`config.mk`:
```
export PLATFORM = asap7
export DESIGN_NAME = vga_reg_snapshot
export DESIGN_NICKNAME = d
export VERILOG_FILES = /design/src/rtl/vga_snap_pkg.sv /design/src/rtl/vga_vs_edge.sv /design/src/rtl/vga_reg_snapshot.sv
export SDC_FILE = /design/constraint.sdc
export NUM_CORES = 1
export LEC_CHECK = 0
export BUFFER_PORTS_ARGS = -buffer_cell BUFx4_ASAP7_75t_R
export CORE_ASPECT_RATIO = 1.5
export CORE_MARGIN = 1.2
export CORE_UTILIZATION = 30
export CORNER = BC
export DETAILED_ROUTE_END_ITERATION = 12
export GPL_ROUTABILITY_DRIVEN = 0
export PLACE_DENSITY = 0.56
export SETUP_SLACK_MARGIN = 30.0
export SYNTH_ARGS = -nofsm -noshare
export SYNTH_HDL_FRONTEND = slang
export SYNTH_SLANG_ARGS = --single-unit
```
`constraint.sdc`:
```
# times in ps, capacitances in fF
create_clock -name CLK -period 1670 [get_ports CLK]
set_input_delay 83.5 -clock CLK [delete_from_list [all_inputs] [get_ports CLK]]
set_output_delay 83.5 -clock CLK [all_outputs]
set_load 0.5 [all_outputs]
```
`src/rtl/vga_snap_pkg.sv`:
```
// ---------------------------------------------------------------------------
// vga_snap_pkg
// Shared types and constants for the VGA register snapshot block.
//   snap_state_e      : capture FSM states (2-bit encoding)
//   SNAP_TIMEOUT_CYC  : WAIT cycles without dbg_valid before the fill word
//                       is substituted (used only with SNAP_TIMEOUT_EN)
//   SNAP_FILL         : word stored for a register whose read timed out
//   FRAME_CNT_W       : width of the completed-snapshot counter
//   TIMER_W           : width of the WAIT timeout counter
// ---------------------------------------------------------------------------
package vga_snap_pkg;

  typedef enum logic [1:0] {
    IDLE   = 2'd0,
    REQ    = 2'd1,
    WAIT   = 2'd2,
    COMMIT = 2'd3
  } snap_state_e;

  localparam int          SNAP_TIMEOUT_CYC = 15;
  localparam logic [31:0] SNAP_FILL        = 32'hDEAD_BEEF;
  localparam int          FRAME_CNT_W      = 8;
  localparam int          TIMER_W          = 4;

endpackage

```
`src/rtl/vga_vs_edge.sv`:
```
// ---------------------------------------------------------------------------
// vga_vs_edge
// Registers the active-low VGA vertical sync and flags its falling edge.
// Ports:
//   clk_i      : clock (same domain as VS)
//   rst_i      : asynchronous active-high reset
//   vs_i       : vertical sync input, active low
//   vs_fall_o  : high for the cycle in which vs_i is low and was high on
//                the previous cycle
// The history register resets to 1 (sync inactive), so a sync that is
// already low when reset releases is not mistaken for a fresh edge.
// ---------------------------------------------------------------------------
module vga_vs_edge (
  input  logic clk_i,
  input  logic rst_i,
  input  logic vs_i,
  output logic vs_fall_o
);

  logic vs_q;

  // NOTE: sequential state uses non-blocking assignments so every flop
  // samples the pre-edge values of its inputs, independent of block order.
  always_ff @(posedge clk_i or posedge rst_i) begin
    if (rst_i) begin
      vs_q <= 1'b1;
    end else begin
      vs_q <= vs_i;
    end
  end

  assign vs_fall_o = vs_q & ~vs_i;

endmodule

```
`src/rtl/vga_reg_snapshot.sv`:
```
// ---------------------------------------------------------------------------
// vga_reg_snapshot
// Once per frame (falling edge of VS) reads CPU registers
// BASE_REG..BASE_REG+NREGS-1 through the debug read port into a shadow
// buffer, then publishes the whole buffer on `regfiles` in a single cycle,
// so the display never sees a half-updated register set.
//
// Ports:
//   CLK        : system/pixel clock
//   RST        : asynchronous active-high reset
//   VS         : VGA vertical sync, active low, CLK domain
//   dbg_rd     : one-cycle debug read request
//   dbg_addr   : debug read register index (holds its value outside
//                requests; qualify with dbg_rd)
//   dbg_data   : debug read data
//   dbg_valid  : one-cycle pulse qualifying dbg_data (only honoured in WAIT)
//   regfiles   : published snapshot, register i at [DW*i +: DW]
//   snap_busy  : a capture is in progress
//   frame_cnt  : completed-snapshot counter, wraps 255 -> 0
//
// Optional build macro SNAP_TIMEOUT_EN: when defined, a register whose read
// gets no dbg_valid for SNAP_TIMEOUT_CYC WAIT cycles is stored as SNAP_FILL
// and the capture moves on. Without it WAIT waits indefinitely.
// ---------------------------------------------------------------------------
module vga_reg_snapshot
  import vga_snap_pkg::*;
#(
  parameter int NREGS    = 8,
  parameter int DW       = 32,
  parameter int AW       = 5,
  parameter int BASE_REG = 0
) (
  input  logic                   CLK,
  input  logic                   RST,
  input  logic                   VS,
  output logic                   dbg_rd,
  output logic [AW-1:0]          dbg_addr,
  input  logic [DW-1:0]          dbg_data,
  input  logic                   dbg_valid,
  output logic [NREGS*DW-1:0]    regfiles,
  output logic                   snap_busy,
  output logic [FRAME_CNT_W-1:0] frame_cnt
);

  localparam int                IDX_W    = (NREGS > 1) ? $clog2(NREGS) : 1;
  localparam logic [IDX_W-1:0]  LAST_IDX = IDX_W'(NREGS - 1);

  snap_state_e            state_q, state_d;
  logic [IDX_W-1:0]       idx_q, idx_d;
  logic                   dbg_rd_q, dbg_rd_d;
  logic [AW-1:0]          dbg_addr_q, dbg_addr_d;
  logic [FRAME_CNT_W-1:0] frame_cnt_q, frame_cnt_d;
  logic [DW-1:0]          shadow_q [NREGS];
  logic [NREGS*DW-1:0]    regfiles_q;

  logic          vs_fall;
  logic          capture;    // store word_data into shadow[idx] this cycle
  logic          commit;     // copy shadow to regfiles this cycle
  logic          word_done;  // current WAIT read is finished
  logic [DW-1:0] word_data;  // value stored for the current register

  vga_vs_edge u_vs_edge (
    .clk_i     (CLK),
    .rst_i     (RST),
    .vs_i      (VS),
    .vs_fall_o (vs_fall)
  );

  // Debug address of register slot i; wraps modulo 2^AW.
  function automatic logic [AW-1:0] addr_of(input logic [IDX_W-1:0] i);
    logic [31:0] sum;
    sum = 32'(BASE_REG) + 32'(i);
    return sum[AW-1:0];
  endfunction

`ifdef SNAP_TIMEOUT_EN
  logic [TIMER_W-1:0] timer_q, timer_d;
  logic               timeout;

  // Fires on the SNAP_TIMEOUT_CYC-th consecutive WAIT cycle without data;
  // a dbg_valid in that same cycle wins and real data is stored.
  assign timeout = (state_q == WAIT) && !dbg_valid &&
                   (timer_q == TIMER_W'(SNAP_TIMEOUT_CYC - 1));

  always_comb begin
    timer_d = timer_q;
    if (state_q == REQ) begin
      timer_d = '0;
    end else if (state_q == WAIT && !dbg_valid) begin
      timer_d = timer_q + 1'b1;
    end
  end

  always_ff @(posedge CLK or posedge RST) begin
    if (RST) begin
      timer_q <= '0;
    end else begin
      timer_q <= timer_d;
    end
  end

  assign word_done = dbg_valid | timeout;
  assign word_data = dbg_valid ? dbg_data : DW'(SNAP_FILL);
`else
  assign word_done = dbg_valid;
  assign word_data = dbg_data;
`endif

  // NOTE: every variable driven here gets a default first, so no path
  // through the case can leave one unassigned and infer a latch.
  always_comb begin
    state_d     = state_q;
    idx_d       = idx_q;
    dbg_rd_d    = 1'b0;
    frame_cnt_d = frame_cnt_q;
    capture     = 1'b0;
    commit      = 1'b0;

    unique case (state_q)
      IDLE: begin
        // Edges seen in any other state are dropped, not queued.
        if (vs_fall) begin
          idx_d    = '0;
          dbg_rd_d = 1'b1;
          state_d  = REQ;
        end
      end
      REQ: begin
        state_d = WAIT;
      end
      WAIT: begin
        if (word_done) begin
          capture = 1'b1;
          if (idx_q == LAST_IDX) begin
            state_d = COMMIT;
          end else begin
            idx_d    = idx_q + 1'b1;
            dbg_rd_d = 1'b1;
            state_d  = REQ;
          end
        end
      end
      COMMIT: begin
        commit      = 1'b1;
        frame_cnt_d = frame_cnt_q + 1'b1;
        state_d     = IDLE;
      end
      default: state_d = IDLE;
    endcase

    // dbg_rd and dbg_addr are registered and loaded on entry to REQ so
    // they are clean flop outputs during the REQ cycle.
    dbg_addr_d = dbg_rd_d ? addr_of(idx_d) : dbg_addr_q;
  end

  always_ff @(posedge CLK or posedge RST) begin
    if (RST) begin
      state_q     <= IDLE;
      idx_q       <= '0;
      dbg_rd_q    <= 1'b0;
      dbg_addr_q  <= '0;
      frame_cnt_q <= '0;
    end else begin
      state_q     <= state_d;
      idx_q       <= idx_d;
      dbg_rd_q    <= dbg_rd_d;
      dbg_addr_q  <= dbg_addr_d;
      frame_cnt_q <= frame_cnt_d;
    end
  end

  // NOTE: the shadow buffer is reset on purpose: a reset must also drop any
  // partially captured frame, and the flops are small enough that clearing
  // them costs nothing compared to a RAM.
  always_ff @(posedge CLK or posedge RST) begin
    if (RST) begin
      for (int i = 0; i < NREGS; i++) begin
        shadow_q[i] <= '0;
      end
      regfiles_q <= '0;
    end else begin
      if (capture) begin
        shadow_q[idx_q] <= word_data;
      end
      // All words move together, so regfiles never mixes two snapshots.
      if (commit) begin
        for (int j = 0; j < NREGS; j++) begin
          regfiles_q[DW*j +: DW] <= shadow_q[j];
        end
      end
    end
  end

  assign dbg_rd    = dbg_rd_q;
  assign dbg_addr  = dbg_addr_q;
  assign regfiles  = regfiles_q;
  assign snap_busy = (state_q != IDLE);
  assign frame_cnt = frame_cnt_q;

endmodule

```
`asap7_excerpts/config.mk`:
```
# From asap7/config.mk (excerpt)
# A value set with ?= is a default, which the design's own settings replace.
export DONT_USE_CELLS          = *x1p*_ASAP7* *xp*_ASAP7*
export DONT_USE_CELLS          += SDF* ICG*
export MIN_ROUTING_LAYER       ?= M2
export MIN_CLK_ROUTING_LAYER   ?= M4
export MAX_ROUTING_LAYER       ?= M7
```
`asap7_excerpts/tech.lef`:
```
# From asap7/lef/asap7_tech_1x_201209.lef (excerpt)
LAYER M2
  TYPE ROUTING ;
  DIRECTION HORIZONTAL ;
  WIDTH 0.018 ;
  PITCH 0.045 0.036 ;
END M2
LAYER M3
  TYPE ROUTING ;
  DIRECTION VERTICAL ;
  PITCH 0.036 ;
  WIDTH 0.018 ;
END M3
LAYER M4
  TYPE ROUTING ;
  DIRECTION HORIZONTAL ;
  PITCH 0.048 ;
  WIDTH 0.024 ;
END M4
LAYER M5
  TYPE ROUTING ;
  DIRECTION VERTICAL ;
  PITCH 0.048 ;
  WIDTH 0.024 ;
END M5
LAYER M6
  TYPE ROUTING ;
  DIRECTION HORIZONTAL ;
  PITCH 0.064 ;
  WIDTH 0.032 ;
END M6
LAYER M7
  TYPE ROUTING ;
  DIRECTION VERTICAL ;
  PITCH 0.064 ;
  WIDTH 0.032 ;
  TYPE ROUTING ;
  DIRECTION VERTICAL ;
END M7
# From asap7/lef/asap7sc7p5t_28_R_1x_220121a.lef (excerpt)
SITE asap7sc7p5t
  CLASS CORE ;
  SIZE 0.054 BY 0.270 ;
END asap7sc7p5t
```
`asap7_excerpts/setRC.tcl`:
```
# From asap7/setRC.tcl (excerpt)
# Resistance in kohm and capacitance in fF, per um of wire. Final timing uses extracted values instead.
set_layer_rc -layer M2 -resistance 4.62311E-02 -capacitance 1.84542E-01
set_layer_rc -layer M3 -resistance 3.63251E-02 -capacitance 1.53955E-01
set_layer_rc -layer M4 -resistance 2.03083E-02 -capacitance 1.89434E-01
set_layer_rc -layer M5 -resistance 1.93005E-02 -capacitance 1.71593E-01
set_layer_rc -layer M6 -resistance 1.18619E-02 -capacitance 1.76146E-01
set_layer_rc -layer M7 -resistance 1.25311E-02 -capacitance 1.47030E-01
set_wire_rc -signal -resistance 3.23151E-02 -capacitance 1.73323E-01
set_wire_rc -clock -resistance 5.13971E-02 -capacitance 1.44549E-01
```
`asap7_excerpts/cells.lib`:
```
/* Parts of the Liberty data used for synthesis and timing (excerpt, values as in the source). It
   holds, for a selection of cell families, the type with the most instances after synthesis of the
   first run. Some cells of the worst setup path after layout of the first run are included. Some of
   that path's arcs have their delay table, in full. Units and nominal conditions, the same in each
   file, are given once. Everything else is left out. */
/* asap7/lib/NLDM/asap7sc7p5t_INVBUF_RVT_FF_nldm_220122.lib.gz */
library (asap7sc7p5t_INVBUF_RVT_FF_nldm_211120) {
  delay_model : table_lookup;
  capacitive_load_unit (1,ff);
  leakage_power_unit : "1pW";
  time_unit : "1ps";
  voltage_unit : "1V";
  nom_temperature : 0;
  nom_voltage : 0.77;
  operating_conditions (PVT_0P77V_0C) {
    process : 1;
    temperature : 0;
    voltage : 0.77;
  }
  lu_table_template (delay_template_7x7_x1) {
    variable_1 : input_net_transition;
    variable_2 : total_output_net_capacitance;
  }
  cell (BUFx6f_ASAP7_75t_R) {
    area : 0.1458;
    pin (Y) {
      direction : output;
      function : "A";
      timing () {
        related_pin : "A";
        timing_sense : positive_unate;
        timing_type : combinational;
        cell_fall (delay_template_7x7_x1) {
          index_1 ("5, 10, 20, 40, 80, 160, 320");
          index_2 ("2.88, 5.76, 11.52, 23.04, 46.08, 92.16, 184.32");
          values ( \
            "11.6621, 13.293, 16.0337, 20.8956, 30.1405, 48.369, 84.7359", \
            "13.3651, 14.9841, 17.745, 22.5971, 31.841, 50.0699, 86.4332", \
            "16.4406, 18.0847, 20.795, 25.6444, 34.9128, 53.1437, 89.5148", \
            "20.8547, 22.59, 25.426, 30.38, 39.6808, 57.9089, 94.2168", \
            "27.0463, 28.9333, 31.9833, 37.1106, 46.4456, 64.7215, 101.006", \
            "35.7222, 37.8226, 41.1084, 46.4533, 55.8543, 74.0139, 110.301", \
            "48.2373, 50.5824, 54.2681, 60.1279, 69.7688, 87.9994, 124.265" \
          );
        }
      }
    }
    pin (A) {
      direction : input;
      capacitance : 1.33316;
    }
  }
  cell (INVx1_ASAP7_75t_R) {
    area : 0.04374;
    leakage_power () {
      value : 32.6162;
    }
    pin (Y) {
      direction : output;
      function : "!A";
    }
    pin (A) {
      direction : input;
      capacitance : 0.683716;
    }
  }
}
/* asap7/lib/NLDM/asap7sc7p5t_OA_RVT_FF_nldm_211120.lib.gz */
library (asap7sc7p5t_OA_RVT_FF_nldm_211120) {
  cell (OA21x2_ASAP7_75t_R) {
    area : 0.10206;
    leakage_power () {
      value : 118.393;
    }
    pin (Y) {
      direction : output;
      function : "(A1 * B) + (A2 * B)";
    }
    pin (A1) {
      direction : input;
      capacitance : 0.618357;
    }
    pin (A2) {
      direction : input;
      capacitance : 0.64849;
    }
    pin (B) {
      direction : input;
      capacitance : 0.636321;
    }
  }
}
/* asap7/lib/NLDM/asap7sc7p5t_SIMPLE_RVT_FF_nldm_211120.lib.gz */
library (asap7sc7p5t_SIMPLE_RVT_FF_nldm_250407) {
  lu_table_template (delay_template_7x7) {
    variable_1 : input_net_transition;
    variable_2 : total_output_net_capacitance;
  }
  cell (NAND2x1_ASAP7_75t_R) {
    area : 0.08748;
    cell_leakage_power : 73.0228;
    leakage_power () {
      value : 73.0228;
    }
    pin (Y) {
      direction : output;
      function : "(!A) + (!B)";
      timing () {
        related_pin : "B";
        timing_sense : negative_unate;
        timing_type : combinational;
        cell_rise (delay_template_7x7) {
          index_1 ("5, 10, 20, 40, 80, 160, 320");
          index_2 ("0.72, 1.44, 2.88, 5.76, 11.52, 23.04, 46.08");
          values ( \
            "6.22961, 8.31209, 12.2772, 19.9626, 35.14, 65.3641, 125.764", \
            "7.80387, 9.91639, 13.8902, 21.6295, 36.8554, 67.1283, 127.512", \
            "10.0462, 12.84, 17.2648, 25.0184, 40.2995, 70.6058, 131.058", \
            "13.3297, 16.99, 22.7989, 31.8865, 47.2529, 77.6117, 138.115", \
            "18.2496, 23.0692, 30.6842, 42.7136, 61.0688, 91.7357, 152.261", \
            "25.8527, 32.0535, 42.1948, 58.0262, 82.2779, 119.461, 180.477", \
            "38.1517, 46.3585, 59.5284, 80.5217, 112.785, 161.697, 236.168" \
          );
        }
      }
    }
    pin (A) {
      direction : input;
      capacitance : 1.07898;
    }
    pin (B) {
      direction : input;
      capacitance : 1.08055;
    }
  }
}
/* asap7/lib/NLDM/asap7sc7p5t_SEQ_RVT_FF_nldm_220123.lib */
library (asap7sc7p5t_SEQ_RVT_FF_nldm_220123) {
  cell (DFFASRHQNx1_ASAP7_75t_R) {
    area : 0.37908;
    leakage_power () {
      value : 190.671;
    }
    pin (QN) {
      direction : output;
      function : "IQN";
    }
    pin (CLK) {
      direction : input;
      capacitance : 0.503152;
    }
    pin (D) {
      direction : input;
      capacitance : 0.623429;
    }
    pin (RESETN) {
      direction : input;
      capacitance : 0.802909;
    }
    pin (SETN) {
      direction : input;
      capacitance : 1.16446;
    }
    ff (IQN,IQNN) {
      clear : "!SETN";
      clocked_on : "CLK";
      next_state : "!D";
      preset : "!RESETN";
    }
  }
}
```
# [The excerpt's cells in the synthesized netlist of the first run]
[synth_cells_by_type] lib_cell="DFFASRHQNx1" n=530 total_area_um2=200.912
[synth_cells_by_type] lib_cell="OA21x2" n=514 total_area_um2=52.459
[synth_cells_by_type] lib_cell="NAND2x1" n=513 total_area_um2=44.877
[synth_cells_by_type] lib_cell="INVx1" n=277 total_area_um2=12.116
[synth_cells_by_type] lib_cell="BUFx6f" n=20 total_area_um2=2.916
[synth_cells_by_type] lib_cell="types not in the excerpt (26)" n=148 total_area_um2=13.472
[synth_cells_by_type] lib_cell="all cells" n=2002 total_area_um2=326.752

# [Slew, load and delay along the final worst setup path of the first run]
# Loads are pin plus wire capacitance. Wire resistance can move a delay away from a plain table lookup.
[layout_path_start] kind="flip-flop to flip-flop" launch_clock_arrival_ps=77.9
[layout_path_arcs] lib_cell="DFFASRHQNx1" pins="CLK to QN" edge_in_out="rise to rise" wire_delay_in_ps=0.0 input_slew_ps=14.3 fanout=17 load_cap_fF=14.20 cell_delay_ps=80.7 t_out_ps=158.6
[layout_path_arcs] lib_cell="NOR2x2" pins="A to Y" edge_in_out="rise to fall" wire_delay_in_ps=3.2 input_slew_ps=97.1 fanout=31 load_cap_fF=30.77 cell_delay_ps=63.8 t_out_ps=225.6
[layout_path_arcs] lib_cell="BUFx6f" pins="A to Y" edge_in_out="fall to fall" wire_delay_in_ps=10.6 input_slew_ps=109.5 fanout=97 load_cap_fF=99.64 cell_delay_ps=41.2 t_out_ps=277.5
[layout_path_arcs] lib_cell="BUFx6f" pins="A to Y" edge_in_out="fall to fall" wire_delay_in_ps=102.0 input_slew_ps=321.6 fanout=109 load_cap_fF=109.18 cell_delay_ps=66.2 t_out_ps=445.6
[layout_path_arcs] lib_cell="NAND2x1" pins="B to Y" edge_in_out="fall to rise" wire_delay_in_ps=84.8 input_slew_ps=277.7 fanout=1 load_cap_fF=0.70 cell_delay_ps=34.7 t_out_ps=565.1
[layout_path_arcs] lib_cell="OA21x2" pins="B to Y" edge_in_out="rise to rise" wire_delay_in_ps=0.1 input_slew_ps=38.0 fanout=1 load_cap_fF=0.68 cell_delay_ps=20.0 t_out_ps=585.2
[layout_path_end] arrival_time_ps=585.3 required_time_ps=1729.1 setup_slack_ps=1143.9

==> results of run 1 <==
kinds of logic (layout without fill, tap and decap cells):
group           Yosys count  in the layout  synth area share [%]
other cells               2            532                0.0268
buf+inv                 396            650                  7.02
xor+xnor                  7              7                 0.357
flops                   530            530                  61.5
compound gates          525            525                  16.5
simple gates            542            542                  14.6
registers in the layout, summed over array words and instances, names as in the netlist:
signal,cells
dbg_addr,3
dbg_rd,1
frame_cnt,8
idx_q,3
regfiles,256
shadow_q,256
state_q,2
u_vs_edge.vs_q,1
repair_timing:
action,CTS,global route
hold buffers,1,0
resized for setup,0,0
hold endpoints to repair,1,0
layout by cell type, fill, tap and decap left out, drive strengths merged:
master / instances
OR5: 7
AO32: 2
OA21: 514
NAND2: 514
AND4: 1
AOI211: 2
OAI22: 1
OR2: 2
AOI21: 1
XNOR2: 7
OR4: 3
AND3: 2
NOR2: 3
TIEHI: 530
INV: 286
BUF: 361
AND2: 2
DFFASRHQN: 530
OR3: 8
AO21: 3
OAI21: 2
TIELO: 2
CKINVDC: 3
power by group through the flow:
| stage | Sequential (mW) | Combinational, mW | Clock [mW] |
|---|---|---|---|
| after floorplan | 0.915 | 0.434 | 0 |
| after global routing | 0.887 | 0.674 | 0.364 |
| after global placement | 0.891 | 0.639 | 0 |
| after detailed placement | 0.891 | 0.642 | 0 |
| final | 0.878 | 0.637 | 0.343 |
| after CTS | 0.879 | 0.645 | 0.351 |
routing by layer:
| metal | vias to the layer above | share of wire, % | routed length, um |
|---|---|---|---|
| M1 | 7187 | - | - |
| M2 | 11700 | 42 | 3030 |
| M3 | 835 | 48 | 3490 |
| M4 | 161 | 7.6 | 547 |
| M5 | 0 | 2.4 | 177 |
| M6 | 0 | 0 | 0 |
| M7 | - | 0 | 0 |
worst paths after layout:
path | to | slack [ps]
min in group asynchronous | regfiles[205]$_DFFE_PP0P_ | 49
worst max-delay path | regfiles[239]$_DFFE_PP0P_ | 1144
max in group asynchronous | shadow_q[132]$_DFFE_PP0P_ | 1385
worst min-delay path | u_vs_edge.vs_q$_DFF_PP1_ | 21
worst max register to register | regfiles[239]$_DFFE_PP0P_ | 1144
worst min register to register | regfiles[78]$_DFFE_PP0P_ | 40
final cells by class:
class                      count  share of cell area [%]
timing repair buffer         324                    8.40
sequential                   530                    50.9
tap                          373                    2.75
tie                          532                    5.89
clock inverter                12                   0.462
multi-input combinational   1074                    26.1
inverter                     277                    3.08
clock buffer                  37                    2.46
worst max-delay path, stage by stage (launching register included):
cell	delay, ps
DFFASRHQNx1	81
NOR2x2	64
BUFx6f	41
BUFx6f	66
NAND2x1	35
OA21x2	20
through the flow:
| step | instances | setup WS (ps) | power [mW] | instance area (um2) | util, % |
|---|---|---|---|---|---|
| final | 3159 | 1144 | 1.86 | 395 | 36.5 |
| after global routing | 3159 | 1164 | 1.92 | 395 | 36.5 |
| after CTS | 3159 | 1221 | 1.87 | 395 | 36.5 |
| after detailed placement | 3109 | 1236 | 1.53 | 383 | 35.4 |
| after global placement | 3109 | 1244 | 1.53 | 383 | 35.4 |
| after floorplan | 2532 | 223 | 1.35 | 350 | - |
synthesized netlist by cell type (all sizes together):
| cell type | count |
|---|---|
| OR2 | 2 |
| OAI21 | 2 |
| NOR2 | 3 |
| AND3 | 2 |
| AO32 | 2 |
| OR5 | 7 |
| AND2 | 2 |
| OA21 | 514 |
| INV | 277 |
| AOI211 | 2 |
| BUF | 119 |
| TIEHI | 1 |
| XNOR2 | 7 |
| OR4 | 3 |
| AOI21 | 1 |
| DFFASRHQN | 530 |
| TIELO | 1 |
| AND4 | 1 |
| OAI22 | 1 |
| NAND2 | 514 |
| OR3 | 8 |
| AO21 | 3 |
==> flow_summary.toml, run 1 <==
[status]
status = "complete, but fails checks"
violations = "slew limit"

[pwr]
p_comb_share_pct = 34.3
seq_power_share_pct = 47.2
switchingPower_mw = 0.532
p_sw_share_pct = 28.6
clockPowerShare_pct = 18.5
peakVddDrop_v = 0.00161
power.leakage_nw = 222
intPower_mw = 1.33
power_density_nw_per_um2 = 4710

[clock_network]
clk_pin_slew_ps = 14
htreeDepth = 1
cts_tree = "built"
clockRootBuffer = "BUFx8"
cts_num_sinks = 530
numCtsBuffers = 27
cts_buffer_depth = 3
cts_setup_buffers = 0
clkLatencyLatePin_ps = 78

[timing]
hold-worst-slack_ps = 21.1
min_period_over_period_pct = 31.5
maxSlewViolCount = 17
worst_clock_skew_ps = 8.69
tightest_slew_ps = 331
setup_viol = 0
setup_tns_ps = 0
fin_crit_ps = 526
rsz0062_at_grt = "false"
final-hold-violation-count = 0
slew_headroom_pct = -3.52
fmax_mhz = 1900

[global_route]
m3_usage_pct = 13.5
grt_pass1_wl_um = 10800
top_usage_layer = "M2"
overflow = 0
grt_pass1_vias = 17400
grt_max_degree = 122
grt_use_total_pct = 6.82
use_m4_pct = 1.83
use_m2_pct = 16.8

[detailed_routing]
ant_nets = 0
drt_iter0_drc = 432
drc = 0
vias = 19900
drtPass1Iterations = 4
vias_per_cell = 6.31
wl_per_cell_um = 2.29
drt_wl_total_um = 7240

[cells_and_area]
nets = 2802
drive_above_1_share_pct = 32.6
final-seq-area_um2 = 201
synthToLayoutAreaGrowth_pct = 20.9
fillers = 5104
multi_input_area_um2 = 103
diodes = 0

[floorplanning]
dieArea_um2 = 1260
dieWidth_um = 29.3
die_height_um = 42.8
io-pin-count = 307
rows = 149
core_area_um2 = 1080
start_util_pct = 30.2

[worst_hold_path]
worstHoldStart = "VS"
min_path_type = "in -> reg"
whs_path_depth = 2

[run]
drv_cap = 0

[place]
hpwl_um = 4780
port_buffers = 304

[synth]
yosysSeqAreaShare_pct = 61.5
yosys.area.top_type = "DFFASRHQNx1"
netlist_area_um2 = 327
synthCells = 2002
yosysUniqueCellTypes = 31
yosys_warnings = 1
syn_area_per_cell_um2 = 0.163
ys_top_cells_by_area = "DFFASRHQNx1, OA21x2, NAND2x1"
ys_seq_elements = 530
synth_top_area_share_pct = 61.5

[worst_setup_path]
worstSetupPathType = "reg -> reg"
critPathLaunchType = "flip-flop"
cp.arrival_ps = 585
rr_worst_depth = 5
critPathLaunch = "state_q[1]$_DFFE_PP0P_"
worstPathRequired_ps = 1729
cp-end-kind = "flip-flop"
cp_max_fo = 109
reg2reg_from = "state_q[1]$_DFFE_PP0P_"
Power figures use the tool's default switching activity.
==> inputs of run 2 (changes only) <==
Clock period 1670 ps to 540 ps, I/O delays scaled along.
==> run 2 against run 1 <==
Net effect:
- the run now ends clean
- sequential cell count unchanged
- fmax increased by 58%
- non-clock buffer count rose by 111
- die area unchanged
- cell count increased by 3.5%
- sequential power increased to 3.1 times the previous value
- final area grew 2.3%
- utilization up 0.83 points
==> flow_summary.toml, run 2 (synthesis results as in run 1) <==
[worst_hold_path]
whs_path_depth = 4
min_path_type = "in -> reg"

[place]
port_buffers = 304
place_area_um2 = 385
hpwl_um = 4880
post-place-ws_ps = 237

[clock_network]
cts_num_sinks = 530
htreeDepth = 1
cts_setup_buffers = 0
clkLatencyLatePin_ps = 78
clockRootBuffer = "BUFx8"
clk_pin_slew_ps = 23
numCtsBuffers = 26
cts_buffer_depth = 3
cts_tree = "built"

[detailed_routing]
dr_wl_m3_um = 3580
dr_wl_m4_um = 536
ant_nets = 0
drt_iter0_drc = 427
drtPass1Iterations = 4
vias = 20500
vias_per_cell = 6.28
drt-m2-wl_um = 3160
wl_per_cell_um = 2.28
drc = 0
drt_wl_total_um = 7470

[pwr]
seq_power_share_pct = 46.8
power.leakage_nw = 229
peakVddDrop_v = 0.00530
power_density_nw_per_um2 = 14400
intPower_mw = 4.15
clockPowerShare_pct = 18.6
switchingPower_mw = 1.65
p_comb_share_pct = 34.6
p_sw_share_pct = 28.5

[timing]
slew_headroom_pct = 21.3
setup_viol = 0
tightest_slew_ps = 252
fmax_mhz = 3010
worst_slack_ps = 207
setup_tns_ps = 0
rsz0062_at_grt = "false"
maxSlewViolCount = 0
min_period_over_period_pct = 61.6
worst_clock_skew_ps = 9.60
hold-worst-slack_ps = 3.56
final-hold-violation-count = 0
fin_crit_ps = 333

[cells_and_area]
final-seq-area_um2 = 201
drive_above_1_share_pct = 35.2
layout_common_cells = "DFFASRHQNx1, TIEHIx1, OA21x2"
multi_input_area_um2 = 103
final_cell_area_um2 = 404
fillers = 5087
diodes = 0
synthToLayoutAreaGrowth_pct = 23.6
final_util_pct = 37.3
nets = 2912

[floorplanning]
dieArea_um2 = 1260
core_area_um2 = 1080
start_util_pct = 30.2
io-pin-count = 307
rows = 149
die_height_um = 42.8
dieWidth_um = 29.3

[global_route]
overflow = 0
grt_pass1_wl_um = 11100
grt_use_total_pct = 6.99
grt_pass1_vias = 17900
grt_max_degree = 140

[worst_setup_path]
cp.arrival_ps = 391
reg2reg_slack_ps = 207
rr_worst_depth = 4
cp-end-kind = "flip-flop"
cp_max_fo = 90
critPathLaunchType = "flip-flop"
worstPathRequired_ps = 598
worstSetupPathType = "reg -> reg"

[run]
drv_cap = 0

[status]
status = "completed"
[run 2: cell count changes in the layout (fill, tap and decap cells not counted), moves of 2 or more]
cell    delta
BUFx12     +4
INVx5      -2
BUFx2    +101
BUFx8      -2
BUFx3      +8
INVx3      -2
[run 2: path summary, 6_finish.rpt]
check | endpoint | startpoint
max | regfiles[80]$_DFFE_PP0P_ | state_q[1]$_DFFE_PP0P_
min reg2reg | regfiles[219]$_DFFE_PP0P_ | shadow_q[59]$_DFFE_PP0P_
min | shadow_q[219]$_DFFE_PP0P_ | dbg_data[27]
max reg2reg | regfiles[80]$_DFFE_PP0P_ | state_q[1]$_DFFE_PP0P_
min in group asynchronous | regfiles[207]$_DFFE_PP0P_ | RST
max in group asynchronous | regfiles[91]$_DFFE_PP0P_ | RST
[run 2: power by group through the flow]
| stage | clock [mW] | sequential (mW) | combinational (mW) |
|---|---|---|---|
| 6_report | 1.08 | 2.72 | 2.01 |
| 3_5_place_dp | 0 | 2.76 | 1.99 |
| 3_3_place_gp | 0 | 2.76 | 1.98 |
| 2_1_floorplan | 0 | 2.75 | 1.34 |
| 4_1_cts | 1.11 | 2.72 | 2.04 |
| 5_1_grt | 1.14 | 2.75 | 2.12 |
[run 2: area by class of cell]
type,count,share of cell area (%)
clock buffers,39,2.55
tie cells,532,5.76
well taps,373,2.69
flip-flops and latches,530,49.7
repair buffers,435,10.4
multi-input cells,1074,25.5
clock inverters,8,0.361
inverters,277,3.04
[run 2: metrics by stage]
step | total power, mW | cells
floorplan | 4.09 | 2532
global placement | 4.74 | 3119
detailed placement | 4.75 | 3119
CTS | 5.86 | 3268
global route | 6.01 | 3268
finish | 5.81 | 3268
[run 2: per-layer routing]
metal  share of wire [%]  vias up  GRT usage (%)
M7                     0        -              0
M6                     0        0              0
M5                   2.5        0           1.36
M4                   7.2      179           1.59
M3                    48      952           13.8
M2                    42    12000           17.6
M1                     -     7408              -
[run 2: timing repair]
item,4_1_cts,5_1_grt
hold buffers,102,0
gates resized for setup,0,0
hold endpoints to repair,408,0
[run 2: critical path, cell delays in order (launching register included)]
cell and delay, ps:
DFFASRHQNx1 83, NOR2x2 86, BUFx24 54, NAND2x1 22
OA21x2 18
==> inputs of run 3 (changes only) <==
Clock period 540 ps to 310 ps, I/O delays scaled along.
==> run 3 against run 2 <==
Net effect:
- critical path depth is 2 higher
- sequential cell count stayed put
- via count is 1.8% higher
- final area is 1.6% higher
- sequential share of layout area is 0.80 points lower
- non-clock buffer count is 86 higher
- die area stayed put
- register-to-register slack worse by 160 ps
- sequential power is 74% higher
- critical endpoint is now shadow_q[242]$_DFFE_PP0P_
==> flow_summary.toml, run 3 (synthesis results as in run 1) <==
[detailed_routing]
drt_wl_total_um = 7650
dr_wl_m3_um = 3760
drt-m2-wl_um = 3170
drt_iter0_drc = 405
vias_per_cell = 6.23
wl_per_cell_um = 2.28
dr_wl_m4_um = 519
ant_nets = 0
drc = 0
vias = 20900
drtPass1Iterations = 4

[timing]
rsz0062_at_grt = "false"
fin_crit_ps = 260
setup_viol = 0
worst_clock_skew_ps = 9.98
min_period_over_period_pct = 83.8
slew_headroom_pct = 19.9
tightest_slew_ps = 256
fmax_mhz = 3850
maxSlewViolCount = 0
setup_tns_ps = 0
final-hold-violation-count = 0

[clock_network]
clkLatencyLatePin_ps = 79
cts_num_sinks = 530
clk_pin_slew_ps = 22
numCtsBuffers = 26
ctsResizeCount = 0
cts_tree = "built"
cts_buffer_depth = 3
clockRootBuffer = "BUFx8"
htreeDepth = 1

[global_route]
grt_pass1_wl_um = 11400
grt_use_total_pct = 7.19
grt_pass1_vias = 18500
grt_max_degree = 75
overflow = 0

[floorplanning]
dieWidth_um = 29.3
dieArea_um2 = 1260
io-pin-count = 307
start_util_pct = 30.2
core_area_um2 = 1080
rows = 149
die_height_um = 42.8

[cells_and_area]
nets = 2998
instances_no_fill = 3354
synthToLayoutAreaGrowth_pct = 25.6
drive_above_1_share_pct = 37.0
diodes = 0
layout_common_cells = "DFFASRHQNx1, TIEHIx1, OA21x2"

[status]
status = "completed"

[worst_setup_path]
worstPathRequired_ps = 370
critPathSlowestCell = "DFFASRHQNx1"
cp.arrival_ps = 320
worstSetupPathType = "reg -> reg"
critPathLaunchType = "flip-flop"
cp_max_fo = 15
cp-end-kind = "flip-flop"
cp_cell_sequence = "INVx1 > OR5x2 > BUFx3 > NAND2x1 > OA21x2 > BUFx2"
slowest_delay_ps = 65

[worst_hold_path]
min_path_type = "in -> reg"

[pwr]
power.leakage_nw = 237
peakVddDrop_v = 0.0101
power_density_nw_per_um2 = 24700

[run]
drv_cap = 0

[place]
dp.cells = 3150
port_buffers = 304
hpwl_um = 5120
-- run 3: final timing paths --
check	start	end	slack [ps]	cells after the start
min in group asynchronous	RST	regfiles[147]$_DFFE_PP0P_	10	6
max reg2reg	idx_q[2]$_DFF_PP0_	shadow_q[242]$_DFFE_PP0P_	50	6
min	dbg_data[13]	shadow_q[237]$_DFFE_PP0P_	5	5
min reg2reg	shadow_q[9]$_DFFE_PP0P_	regfiles[233]$_DFFE_PP0P_	41	2
max in group asynchronous	RST	shadow_q[179]$_DFFE_PP0P_	192	6
max	idx_q[2]$_DFF_PP0_	shadow_q[242]$_DFFE_PP0P_	50	6
-- run 3: power breakdown --
part	leakage (nW)	switching (mW)	total (mW)	internal (mW)
combinational	159	1.37	3.58	2.20
clock	10.3	0.919	1.83	0.909
sequential	67.3	0.604	4.72	4.12
total	237	2.90	10.1	7.23
-- run 3: timing repair --
item | CTS | global route
hold buffers | 151 | 3
setup buffers | 0 | 3
endpoints found under the hold margin | 369 | 3
endpoints found under the setup margin | 0 | 1
-- run 3: routing by layer --
| layer | track usage (%) | share of wire, % |
|---|---|---|
| M2 | 17.6 | 41 |
| M3 | 14.6 | 49 |
| M4 | 1.59 | 6.8 |
| M5 | 1.40 | 2.7 |
| M6 | 0 | 0 |
| M7 | 0 | 0 |
-- run 3: worst max-delay path, delay by kind of cell, from the launching register on --
kind / cells / cell delay (ps)
AO/OA/AOI/OAI: 1 / 16
buffers and inverters: 3 / 71
flip-flops: 1 / 65
AND/OR/NAND/NOR: 2 / 72
-- run 3: metrics by stage --
step	area (um2)	setup slack (ps)	power (mW)	hold WS, ps	util, %
CTS	410	48.8	10.2	0.00405	37.9
floorplan	350	55.4	7.09	5.53	-
global placement	388	57.3	8.29	22.7	35.9
detailed placement	388	53.6	8.30	22.7	35.9
finish	410	50.1	10.1	4.95	37.9
global route	410	41.3	10.5	0.638	37.9
-- run 3: cell type report --
cell class	count	area (um2)
Fill cell	5188	671
Inverter	277	12.3
Clock buffer	39	9.89
Multi-Input combinational cell	1074	103
Tap cell	373	10.9
Timing Repair Buffer	521	49.3
Tie cell	532	23.3
Sequential cell	530	201
Clock inverter	8	0.991
